<file path="src/rtl/exp_series_engine.sv">
// Iterative Taylor-series evaluator for e^x (x in Q0.16, result in Q2.16).
// Each term alternates a multiply by x and a multiply by 1/i taken from an external reciprocal LUT.
module exp_series_engine #(
    parameter int N_TERMS = 8
) (
    input  logic        clk,
    input  logic        rst,
    input  logic        start,
    input  logic [15:0] x_in,
    input  logic [15:0] lut_data,
    output logic [3:0]  lut_adr,
    output logic        busy,
    output logic        done,
    output logic [17:0] result
);

    typedef enum logic [1:0] {
        IDLE  = 2'd0,
        MUL_X = 2'd1,
        MUL_R = 2'd2
    } state_t;

    localparam logic [3:0] LAST_IDX = 4'(N_TERMS - 1);

    state_t      state_q;
    logic [3:0]  i_q;
    logic [15:0] x_q;
    logic [16:0] term_q;
    logic [17:0] sum_q;
    logic [17:0] result_q;
    logic        done_q;
    logic        busy_q;

    logic [32:0] prod_x;
    logic [32:0] prod_r;
    logic [16:0] term_x_d;
    logic [16:0] term_r_d;
    logic [17:0] sum_d;

    // Both products are 17x16; keeping bits [32:16] is the truncating >>16.
    assign prod_x   = 33'(term_q) * 33'(x_q);
    assign prod_r   = 33'(term_q) * 33'(lut_data);
    assign term_x_d = prod_x[32:16];
    assign term_r_d = prod_r[32:16];
    assign sum_d    = sum_q + {1'b0, term_r_d};

    always_ff @(posedge clk) begin
        if (rst) begin
            state_q  <= IDLE;
            i_q      <= 4'd0;
            x_q      <= 16'd0;
            term_q   <= 17'd0;
            sum_q    <= 18'd0;
            result_q <= 18'd0;
            done_q   <= 1'b0;
            busy_q   <= 1'b0;
        end else begin
            done_q <= 1'b0;
            case (state_q)
                IDLE: begin
                    if (start) begin
                        x_q     <= x_in;
                        term_q  <= 17'h10000;
                        sum_q   <= 18'h10000;
                        i_q     <= 4'd0;
                        busy_q  <= 1'b1;
                        state_q <= MUL_X;
                    end
                end
                MUL_X: begin
                    term_q  <= term_x_d;
                    state_q <= MUL_R;
                end
                MUL_R: begin
                    term_q <= term_r_d;
                    sum_q  <= sum_d;
                    if (i_q == LAST_IDX) begin
                        result_q <= sum_d;
                        done_q   <= 1'b1;
                        busy_q   <= 1'b0;
                        state_q  <= IDLE;
                    end else begin
                        i_q     <= i_q + 4'd1;
                        state_q <= MUL_X;
                    end
                end
                default: begin
                    busy_q  <= 1'b0;
                    state_q <= IDLE;
                end
            endcase
        end
    end

    // The LUT answers in the same cycle, so the address follows the registered state directly.
    assign lut_adr = (state_q == MUL_R) ? i_q : 4'd0;
    assign busy    = busy_q;
    assign done    = done_q;
    assign result  = result_q;

endmodule

</file>
<file path="config.mk">
export PLATFORM = asap7
export DESIGN_NAME = exp_series_engine
export DESIGN_NICKNAME = d
export VERILOG_FILES = /design/src/rtl/exp_series_engine.sv
export SDC_FILE = /design/constraint.sdc
export NUM_CORES = 1
export LEC_CHECK = 0
export ABC_CLOCK_PERIOD_IN_PS = 3280
export BUFFER_PORTS_ARGS = -buffer_cell BUFx2_ASAP7_75t_R
export CAP_MARGIN = 20
export CORE_MARGIN = 0.75
export CORE_UTILIZATION = 47
export CORNER = TC
export DETAILED_ROUTE_END_ITERATION = 10
export GPL_ROUTABILITY_DRIVEN = 0
export GPL_TIMING_DRIVEN = 0
export PLACE_DENSITY = 0.61
export SLEW_MARGIN = 20
export SYNTH_ARGS = -nofsm -noshare
export SYNTH_HDL_FRONTEND = slang
export SYNTH_SLANG_ARGS = --single-unit
</file>
<file path="constraint.sdc">
# times in ps, capacitances in fF
create_clock -name clk -period 3280 [get_ports clk]
set_input_delay 492 -clock clk [delete_from_list [all_inputs] [get_ports clk]]
set_output_delay 492 -clock clk [all_outputs]
set_load 0.5 [all_outputs]
</file>
==> key figures, run 1 <==
Clock network
  – Post-CTS Resized: 0
  – Clock latency on the worst-skew pair: 58 ps
  – CTS sink count: 77
  – Worst-case clock buffer depth: 2
  – CTS tree: built
  – Clock transition at path regs: 22 ps
  – Cts bufs inserted: 9
  – Post-CTS Hold Fix Bufs: 0
  – Post CTS Setup Buffer Count: 0
  – H-tree Lvls: 3
  – Root buf cell: BUFx8

Critical path
  – Crit path kind: input port to flip-flop
  – Critical path peak fanout: 10
  – Most used cell, CP: FAx1
  – R2r setup slk: 1936 ps
  – Setup crit start kind: input port
  – Slowest stage cell, crit path: FAx1
  – CP Capture Type: flip-flop
  – CP max stage delay: 109 ps
  – CP arrival: 1731 ps
  – Critical Path RT: 3336 ps

STA
  – Min cycle time layout: 1675 ps
  – Fin Setup TNS: 0 ps
  – Fin. Hold Viols: 0
  – Post-Route Skew: 3.980 ps
  – Worst relative slew slack: 44.49%
  – Fin. max-slew vios: 0
  – Final setup violation count: 0
  – RSZ-0062 raised after global routing: false
  – Actual slew at the worst max-slew pin: 177.6 ps
  – Period utilization: 51.05%
  – Final Hold Slack: 60.38 ps
  – F_max: 0.5972 GHz

Route
  – Drt total wl: 7337 microns
  – DRC viols: 0
  – Routed M3 length: 3789 microns
  – WL per Instance: 2.324 microns
  – Antenna Nets Post-Route: 0
  – First drt pass iteration count: 4
  – Initial detailed-routing violation count: 535
  – M4 Wirelength: 736 microns
  – Highest metal used: M6
  – Via density: 7.016
  – Total number of vias: 22150
  – M2 Wirelength: 2682 microns

Synth
  – Seq cells post-synth: 77
  – Sequential element share of the synthesized area: 7.271%
  – Syn Area/Cell: 0.1082 sq um
  – Syn_nets: 3290
  – Post-Syn Area: 308.8 sq um
  – Distinct cells, synth: 41
  – Syn Inst Count: 2855
  – Yosys warns: 1

Global routing
  – First-pass GRT wire length: 11490 microns
  – Gr usage total: 12.40%
  – Overflow after GRT: 0
  – Vias in the first global route: 21330
  – Largest net degree at the start of global routing: 17

Pwr
  – Sw Ratio: 51.55%
  – PwrDens: 1365 nW/um^2
  – P_leak: 296.6 nW
  – Reg power frac: 7.6%
  – Logic pwr share: 85.5%
  – Max rail drop VDD: 0.0009124 V
  – Clk network pwr share: 6.9%
  – Sw power: 0.0002272 W
  – Int Pwr: 0.0002132 W

Floorplan
  – Die Wd: 27.13 microns
  – FP Rows: 94
  – DIE AREA: 736.1 sq um
  – Chip Height: 27.13 microns
  – IO Count: 59
  – Initial Utilization: 47.54%
  – CORE AREA: 649.6 sq um

Hold path
  – Worst min path class: flip-flop to flip-flop

Layout
  – Post-route cell area: 322.8 sq um
  – Fin util: 49.69%
  – Commonest cells after routing, fill and taps aside: INVx1 (732), FAx1 (400), AND2x2 (311), NOR2x1 (305), BUFx2 (195)
  – Fin cells: 3157
  – Final #Nets: 3351
  – Commonest non-fill, non-tap cell in the layout: INVx1
  – Share of post-route cells with drive strength above 1: 35.98%
  – Ant diodes: 0
  – Fillcell total: 3667
  – Layout area overhead: 4.538%

Flow run
  – Max-cap viol count: 0

Place
  – Placed Instances: 3141
  – IO Port Bufs: 50
  – Placement-stage cell area: 319.3 sq um
  – Post-detail-place hpwl: 6108 microns

Run status
  – Status: finished, final reports clean
-- critical path, delay by kind of cell --
family	cells	cell delay (ps)
xor gates and xnor gates	3	139
buffers and inverters	9	211
adders and majority gates	11	527
and+or+nand+nor	6	179
AOI/OAI and AO/OA	6	167
-- flip-flops by register name, indices dropped and copies added (netlist names) --
register	flops
term_q	17
i_q	4
result	18
busy	1
state_q	2
x_q	16
done	1
sum_q	18
-- per-layer routing --
metal	vias up	track usage [%]
M1	7664	-
M2	13040	29.82
M3	1318	26.50
M4	121	1.966
M5	4	1.630
M6	0	0
M7	-	0
-- per-stage QoR --
step	worst slack (ps)	total power, W
after floorplan	1696	0.0003696
after global placement	1566	0.0004075
after detailed placement	1558	0.0004106
after CTS	1620	0.0004407
after global routing	1563	0.0004590
final	1605	0.0004407
-- cell type report --
class | count | area, sq um | area share, %
Multi-Input combinational cell | 1898 | 243.4 | 75.40
Inverter | 733 | 32.08 | 9.936
Sequential cell | 77 | 22.45 | 6.955
Buffer | 147 | 10.86 | 3.365
Tap cell | 236 | 6.882 | 2.132
Timing Repair Buffer | 50 | 3.645 | 1.129
Clock buffer | 11 | 2.449 | 0.7588
Clock inverter | 5 | 1.035 | 0.3207
-- synthesized netlist by cell type --
| library cell | n | area, sq um |
|---|---|---|
| AND4x1 | 6 | 0.6124 |
| OR5x1 | 4 | 0.4666 |
| AO31x2 | 1 | 0.2333 |
| XOR2x2 | 77 | 12.35 |
| MAJx2 | 67 | 8.792 |
| OAI22x1 | 10 | 1.458 |
| AOI22x1 | 2 | 0.2916 |
| AND5x1 | 4 | 0.4666 |
| OA31x2 | 9 | 1.968 |
| BUFx2 | 145 | 10.57 |
| OR3x1 | 51 | 4.461 |
| AO21x1 | 59 | 5.161 |
| NOR3x1 | 3 | 0.4811 |
| OA22x2 | 10 | 1.458 |
| AOI21x1 | 13 | 1.516 |
| BUFx6f | 2 | 0.2916 |
| AO32x1 | 9 | 1.050 |
| AO221x1 | 11 | 1.604 |
| XNOR2x2 | 168 | 26.94 |
| OR4x1 | 13 | 1.327 |
| OA211x2 | 55 | 6.415 |
| INVx2 | 1 | 0.05832 |
| NAND2x1 | 92 | 8.048 |
| OR2x2 | 79 | 6.911 |
| AO22x1 | 3 | 0.3937 |
| DFFHQNx1 | 77 | 22.45 |
| OA21x2 | 50 | 5.103 |
| NAND3x1 | 4 | 0.6415 |
| AND3x1 | 41 | 3.587 |
| AO211x2 | 4 | 0.9331 |
| XNOR2x1 | 3 | 0.5249 |
| AOI211x1 | 8 | 1.400 |
| OA222x2 | 2 | 0.3499 |
| AO21x2 | 1 | 0.1021 |
| AND2x2 | 311 | 27.21 |
| NOR2x1 | 305 | 26.68 |
| FAx1 | 400 | 81.65 |
| AO222x2 | 2 | 0.3499 |
| OA33x2 | 1 | 0.1458 |
| INVx1 | 732 | 32.02 |
| OAI21x1 | 20 | 2.333 |
-- power groups by stage --
stage	Sequential [W]	Combinational, W	Clock, W
final	0.0000333	0.000377	0.0000304
after global routing	0.0000335	0.000394	0.0000314
after CTS	0.0000333	0.000377	0.0000305
after detailed placement	0.0000344	0.000376	0
after global placement	0.0000344	0.000373	0
after floorplan	0.0000341	0.000336	0
-- logic make-up after synthesis --
group,share of synthesized area [%]
simple gates,26.19
buf+inv,13.90
fa+ha+maj,29.29
compound gates,10.45
xor+xnor,12.89
flops,7.271
-- path summary, 6_finish.rpt --
check / from / endpoint / depth (start not counted)
max: lut_data[5] / result[17] / 35
min: sum_q[15] / sum_q[15] / 1
max reg2reg: term_q[5] / result[17] / 33
min reg2reg: sum_q[15] / sum_q[15] / 1
No activity file was read; power rests on OpenSTA's default activity.
==> run 2, diff against run 1 <==
--- a/config.mk
+++ b/config.mk
@@ -5,7 +5,7 @@
 export SDC_FILE = /design/constraint.sdc
 export NUM_CORES = 1
 export LEC_CHECK = 0
-export ABC_CLOCK_PERIOD_IN_PS = 3280
+export ABC_CLOCK_PERIOD_IN_PS = 1350
 export BUFFER_PORTS_ARGS = -buffer_cell BUFx2_ASAP7_75t_R
 export CAP_MARGIN = 20
 export CORE_MARGIN = 0.75
@@ -14,7 +14,7 @@
 export DETAILED_ROUTE_END_ITERATION = 10
 export GPL_ROUTABILITY_DRIVEN = 0
 export GPL_TIMING_DRIVEN = 0
-export PLACE_DENSITY = 0.61
+export PLACE_DENSITY = 0.63
 export SLEW_MARGIN = 20
 export SYNTH_ARGS = -nofsm -noshare
 export SYNTH_HDL_FRONTEND = slang
==> constraint.sdc (replaced) <==
# times in ps, capacitances in fF
create_clock -name clk -period 1350 [get_ports clk]
set_input_delay 202.5 -clock clk [delete_from_list [all_inputs] [get_ports clk]]
set_output_delay 202.5 -clock clk [all_outputs]
set_load 0.5 [all_outputs]
==> run 2 against run 1 <==
  * Final cell count grew 0.16%
  * Sequential cell count unchanged
  * Wire length is 2.2% lower
  * Highest routed layer is now M5
  * Die area did not move
  * Final area about the same
  * Sequential share of layout area about the same
==> key figures, run 2 (synthesis results as in run 1) <==
Layout
  – Final #Nets: 3356 (+0.15%)
  – Share of post-route cells with drive strength above 1: 36.09% (+0.11 points)
  – Ant diodes: 0 (unchanged)
  – Layout area overhead: 4.542% (about the same)
  – Commonest non-fill, non-tap cell in the layout: INVx1
  – Commonest cells after routing, fill and taps aside: INVx1 (732), FAx1 (400), AND2x2 (311), NOR2x1 (305), BUFx2 (190)

Clock network
  – Cts bufs inserted: 9 (unchanged)
  – Root buf cell: BUFx8
  – CTS sink count: 77 (unchanged)
  – Clock transition at path regs: 24 ps (+3 ps)
  – Clock latency on the worst-skew pair: 60 ps (+2 ps)
  – Post-CTS Hold Fix Bufs: 0 (unchanged)
  – CTS tree: built
  – H-tree Lvls: 3 (unchanged)
  – Worst-case clock buffer depth: 2 (unchanged)

Floorplan
  – FP Rows: 94 (unchanged)
  – CORE AREA: 649.6 sq um (unchanged)
  – DIE AREA: 736.1 sq um (unchanged)
  – Die Wd: 27.13 microns (unchanged)
  – IO Count: 59 (unchanged)
  – Chip Height: 27.13 microns (unchanged)
  – Initial Utilization: 47.54% (unchanged)

Critical path
  – Critical Path RT: 1410 ps (-1927 ps)
  – Crit path kind: input port to flip-flop
  – Setup crit start kind: input port
  – Most used cell, CP: FAx1
  – Slowest stage cell, crit path: FAx1
  – Critical path peak fanout: 10 (unchanged)
  – R2r setup slk: 77 ps (-1858 ps)
  – CP arrival: 1377 ps (-354 ps)
  – CP Capture Type: flip-flop
  – CP max stage delay: 56 ps (-53 ps)

STA
  – Actual slew at the worst max-slew pin: 188.8 ps (+11.20 ps)
  – Fin Setup TNS: 0 ps (unchanged)
  – Post-Route Skew: 5.312 ps (+1.332 ps)
  – Final worst-path setup slack: 32.67 ps (-1573 ps)
  – Fin. Hold Viols: 0 (unchanged)
  – Fin. max-slew vios: 0 (unchanged)
  – Final setup violation count: 0 (unchanged)
  – Period utilization: 97.58%
  – Min cycle time layout: 1317 ps
  – Worst relative slew slack: 40.99% (-3.5 points)
  – F_max: 0.7591 GHz

Hold path
  – Worst min path class: flip-flop to flip-flop

Global routing
  – Gr usage total: 12.20% (-0.20 points)
  – First-pass GRT wire length: 11320 microns (-1.5%)
  – Overflow after GRT: 0 (unchanged)
  – Largest net degree at the start of global routing: 17 (unchanged)
  – Vias in the first global route: 21310 (-0.094%)

Run status
  – Status: finished, final reports clean

Pwr
  – P_leak: 296.2 nW (-0.13%)
  – PwrDens: 3306 nW/um^2 (+140%)
  – Reg power frac: 7.6% (about the same)
  – Sw power: 0.0005514 W (+140%)
  – Clk network pwr share: 5.6% (-1.3 points)
  – Logic pwr share: 86.8% (+1.3 points)
  – Int Pwr: 0.0005155 W (+140%)
  – Max rail drop VDD: 0.001915 V (+110%)
  – Sw Ratio: 51.67% (+0.11 points)

Flow run
  – Max-cap viol count: 0 (unchanged)

Route
  – WL per Instance: 2.269 microns (-2.4%)
  – DRC viols: 0 (unchanged)
  – Via density: 6.949 (-0.95%)
  – Antenna Nets Post-Route: 0 (unchanged)
  – Initial detailed-routing violation count: 449 (-16%)
  – First drt pass iteration count: 4 (unchanged)
  – Total number of vias: 21970 (-0.79%)
  – Drt total wl: 7175 microns (-2.2%)

Place
  – Pre-CTS setup slack: -93.69 ps (-1652 ps)
  – IO Port Bufs: 50 (unchanged)
  – Post-detail-place hpwl: 6028 microns (-1.3%)
==> run 2: critical path: cells and delay by family <==
| family | cells | cell delay, ps |
|---|---|---|
| buf+inv | 10 | 227 |
| compound gates | 6 | 167 |
| xor+xnor | 3 | 112 |
| simple gates | 7 | 206 |
| fa+ha+maj | 11 | 451 |
==> run 2: worst paths after layout <==
path,depth (start not counted),endpoint,startpoint
setup / recovery,37,result[17],lut_data[1]
hold / removal,1,sum_q[15],sum_q[15]
setup reg to reg,34,result[17],term_q[5]
hold reg to reg,1,sum_q[15],sum_q[15]
==> run 2: metrics by stage <==
| stage | util [%] | total power, W | hold WS (ps) | instances | area (sq um) |
|---|---|---|---|---|---|
| floorplan | - | 0.0008976 | 56.74 | 2855 | 308.8 |
| global route | 49.69 | 0.001112 | 61.76 | 3162 | 322.8 |
| global placement | 49.16 | 0.0009862 | 58.90 | 3141 | 319.3 |
| detailed placement | 49.16 | 0.0009939 | 59.14 | 3141 | 319.3 |
| finish | 49.69 | 0.001067 | 59.87 | 3162 | 322.8 |
| CTS | 49.65 | 0.001061 | 59.88 | 3160 | 322.6 |
==> run 2: area by class of cell <==
| cell class | count | area [sq um] |
|---|---|---|
| Multi-Input combinational cell | 1898 | 243.4 |
| Inverter | 733 | 32.08 |
| Sequential cell | 77 | 22.45 |
| Timing Repair Buffer | 57 | 4.257 |
| Fill cell | 3606 | 326.8 |
| Clock inverter | 7 | 1.385 |
| Buffer | 145 | 10.79 |
| Clock buffer | 9 | 1.575 |
| Tap cell | 236 | 6.882 |
==> run 2: power by group through the flow <==
stage               clock network (W)  logic [W]  registers (W)
finish                      0.0000596   0.000927      0.0000808
global route                0.0000624   0.000968      0.0000811
CTS                         0.0000603   0.000919      0.0000809
detailed placement                  0   0.000910      0.0000835
global placement                    0   0.000903      0.0000834
floorplan                           0   0.000815      0.0000828
==> run 2: metal layers <==
| metal | wire length (microns) | track usage, % | vias to the layer above |
|---|---|---|---|
| M1 | - | - | 7675 |
| M2 | 2545 | 28.88 | 12890 |
| M3 | 3722 | 26.08 | 1306 |
| M4 | 789 | 2.408 | 100 |
| M5 | 118 | 1.613 | 0 |
| M6 | 0 | 0 | 0 |
| M7 | 0 | 0 | - |
==> run 2: what timing repair did <==
item / CTS / global route
setup endpoints to repair: 5 / 14
pin swaps: 2 / 7
setup buffers: 3 / 4
resized for setup: 0 / 4
==> run 3, diff against run 2 <==
--- a/config.mk
+++ b/config.mk
@@ -8,13 +8,14 @@
 export ABC_CLOCK_PERIOD_IN_PS = 1350
 export BUFFER_PORTS_ARGS = -buffer_cell BUFx2_ASAP7_75t_R
 export CAP_MARGIN = 20
-export CORE_MARGIN = 0.75
+export CORE_MARGIN = 2
 export CORE_UTILIZATION = 47
 export CORNER = TC
 export DETAILED_ROUTE_END_ITERATION = 10
 export GPL_ROUTABILITY_DRIVEN = 0
 export GPL_TIMING_DRIVEN = 0
 export PLACE_DENSITY = 0.63
+export RECOVER_POWER = 25
 export SLEW_MARGIN = 20
 export SYNTH_ARGS = -nofsm -noshare
 export SYNTH_HDL_FRONTEND = slang
==> run 3 against run 2 <==
  * Worst setup slack improved by 14 ps
  * Final cell count about the same
  * Clock power grew 12%
  * Critical path type unchanged
==> key figures, run 3 (synthesis results as in run 1) <==
Critical path
  – Slowest stage cell, crit path: FAx1
  – CP arrival: 1359 ps (-18 ps)
  – Critical Path RT: 1405 ps (-5 ps)
  – CP Capture Type: flip-flop
  – Most used cell, CP: FAx1
  – Worst r2r dst: result[17]
  – Critical path peak fanout: 10 (unchanged)
  – Crit path kind: input port to flip-flop
  – R2r setup slk: 81 ps (+4 ps)
  – RR Startpoint: term_q[11]
  – CP max stage delay: 68 ps (+12 ps)
  – Setup crit start kind: input port
  – Worst R2R Path Depth: 35 (+2.9%)

Hold path
  – Worst Hold Launch: sum_q[15]
  – Hold depth: 1 (unchanged)
  – Worst min path class: flip-flop to flip-flop
  – Worst Hold Path EP: sum_q[15]

Pwr
  – Sw Ratio: 51.24% (-0.43 points)
  – Int Pwr: 0.0005233 W (+1.5%)
  – PwrDens: 3324 nW/um^2 (+0.57%)
  – Clk network pwr share: 6.2% (+0.6 points)
  – Sw power: 0.0005502 W (-0.21%)
  – P_leak: 297.2 nW (+0.35%)
  – Reg power frac: 7.5% (about the same)
  – Pwr Total: 0.001074 W (+0.62%)
  – Max rail drop VDD: 0.001854 V (-3.2%)
  – Logic pwr share: 86.3% (-0.5 points)

Floorplan
  – Chip Height: 29.63 microns (+9.2%)
  – Die Wd: 29.63 microns (+9.2%)
  – CORE AREA: 648.3 sq um (-0.21%)
  – IO Count: 59 (unchanged)
  – DIE AREA: 878.1 sq um (+19%)
  – FP Rows: 94 (unchanged)
  – Initial Utilization: 47.64% (+0.10 points)

Place
  – Post-detail-place hpwl: 6077 microns (+0.81%)
  – Placed Instances: 3141 (unchanged)
  – Placement-stage cell area: 319.3 sq um (unchanged)
  – IO Port Bufs: 50 (unchanged)

Global routing
  – Vias in the first global route: 21300 (-0.056%)
  – Largest net degree at the start of global routing: 17 (unchanged)
  – First-pass GRT wire length: 11410 microns (+0.80%)
  – Gr usage total: 10.21% (-2.0 points)
  – Overflow after GRT: 0 (unchanged)

Layout
  – Commonest cells after routing, fill and taps aside: INVx1 (732), FAx1 (400), AND2x2 (311), NOR2x1 (305), BUFx2 (189)
  – Commonest non-fill, non-tap cell in the layout: INVx1
  – Layout area overhead: 4.599% (about the same)
  – Fin cells: 3164 (+0.063%)
  – Final #Nets: 3358 (+0.060%)
  – Ant diodes: 0 (unchanged)
  – Share of post-route cells with drive strength above 1: 36.13% (+0.044 points)
  – Fillcell total: 3609 (+0.083%)
  – Post-route cell area: 323.0 sq um (about the same)

Run status
  – Status: finished, final reports clean

Clock network
  – Worst-case clock buffer depth: 2 (unchanged)
  – H-tree Lvls: 3 (unchanged)
  – CTS tree: built
  – Clock latency on the worst-skew pair: 60 ps (about the same)
  – Root buf cell: BUFx8
  – Cts bufs inserted: 9 (unchanged)
  – CTS sink count: 77 (unchanged)
  – Post-CTS Hold Fix Bufs: 0 (unchanged)
  – Clock transition at path regs: 20 ps (-5 ps)

Route
  – WL per Instance: 2.294 microns (+1.1%)
  – Via density: 7.022 (+1.0%)
  – Drt total wl: 7257 microns (+1.1%)
  – DRC viols: 0 (unchanged)
  – Initial detailed-routing violation count: 478 (+6.5%)
  – Total number of vias: 22220 (+1.1%)
  – First drt pass iteration count: 6 (+2)
  – Antenna Nets Post-Route: 0 (unchanged)

STA
  – Fin Setup TNS: 0 ps (unchanged)
  – Period utilization: 96.57% (-1.0 points)
  – Actual slew at the worst max-slew pin: 172.6 ps (-16.25 ps)
  – Worst relative slew slack: 46.06% (+5.1 points)
  – Post-Route Skew: 4.904 ps (-0.4081 ps)
  – Min cycle time layout: 1304 ps (-13.61 ps)
  – Fin. max-slew vios: 0 (unchanged)
  – Fin. Hold Viols: 0 (unchanged)
  – F_max: 0.7670 GHz (+1.0%)
  – Final setup violation count: 0 (unchanged)
  – Final Hold Slack: 61.09 ps (+1.220 ps)

Flow run
  – Max-cap viol count: 0 (unchanged)
run 3: per-stage QoR:
stage               util (%)  setup WS [ps]
floorplan                  -          55.34
global route           49.83        -0.9364
global placement       49.26         -81.67
CTS                    49.74        0.08016
finish                 49.83          46.28
detailed placement     49.26         -85.28
run 3: layout make-up:
type                            count  area (sq um)  area share [%]
Timing Repair Buffer               60         4.520           1.399
Inverter                          733         32.08           9.930
Clock inverter                      6        0.9331          0.2889
Sequential cell                    77         22.45           6.951
Buffer                            144         10.72           3.318
Multi-Input combinational cell   1898         243.4           75.36
Tap cell                          236         6.882           2.131
Clock buffer                       10         2.012          0.6229
run 3: layer usage:
| layer | global-route usage (%) | vias up | routed length (microns) | part of all wire (%) |
|---|---|---|---|---|
| M1 | - | 7682 | - | - |
| M2 | 24.05 | 13030 | 2594 | 36 |
| M3 | 22.07 | 1392 | 3778 | 52 |
| M4 | 1.775 | 109 | 759 | 10 |
| M5 | 1.252 | 5 | 114 | 1.6 |
| M6 | 0 | 2 | 3 | 0.041 |
| M7 | 0.08974 | - | 7 | 0.096 |
run 3: power groups by stage:
stage	Sequential, W	Combinational (W)	Clock, W
floorplan	0.0000828	0.000815	0
global placement	0.0000834	0.000902	0
detailed placement	0.0000835	0.000909	0
CTS	0.0000809	0.000917	0.0000672
global route	0.0000812	0.000969	0.0000693
finish	0.0000809	0.000926	0.0000666
run 3: worst max path at each step:
stage	depth (start not counted)	from	slack, ps	to
6_report	35	lut_data[4]	46	result[17]
2_1_floorplan	35	lut_data[1]	55	result[17]
5_1_grt	35	lut_data[4]	-0.9	result[17]
4_1_cts	36	lut_data[1]	0.08	result[17]
3_5_place_dp	32	lut_data[7]	-85	result[17]
3_3_place_gp	35	lut_data[5]	-82	result[17]
run 3: worst max-delay path: cells and delay by family:
family / cells / cell delay (ps)
adders and majority gates: 10 / 435
and+or+nand+nor: 7 / 198
buffers and inverters: 8 / 187
AOI/OAI and AO/OA: 6 / 168
xor gates and xnor gates: 4 / 157
run 3: repair_timing:
item	CTS	global route
resized for setup	0	4
setup endpoints to repair	3	13
cloned	0	0
setup buffers	2	8
pin swaps	1	7
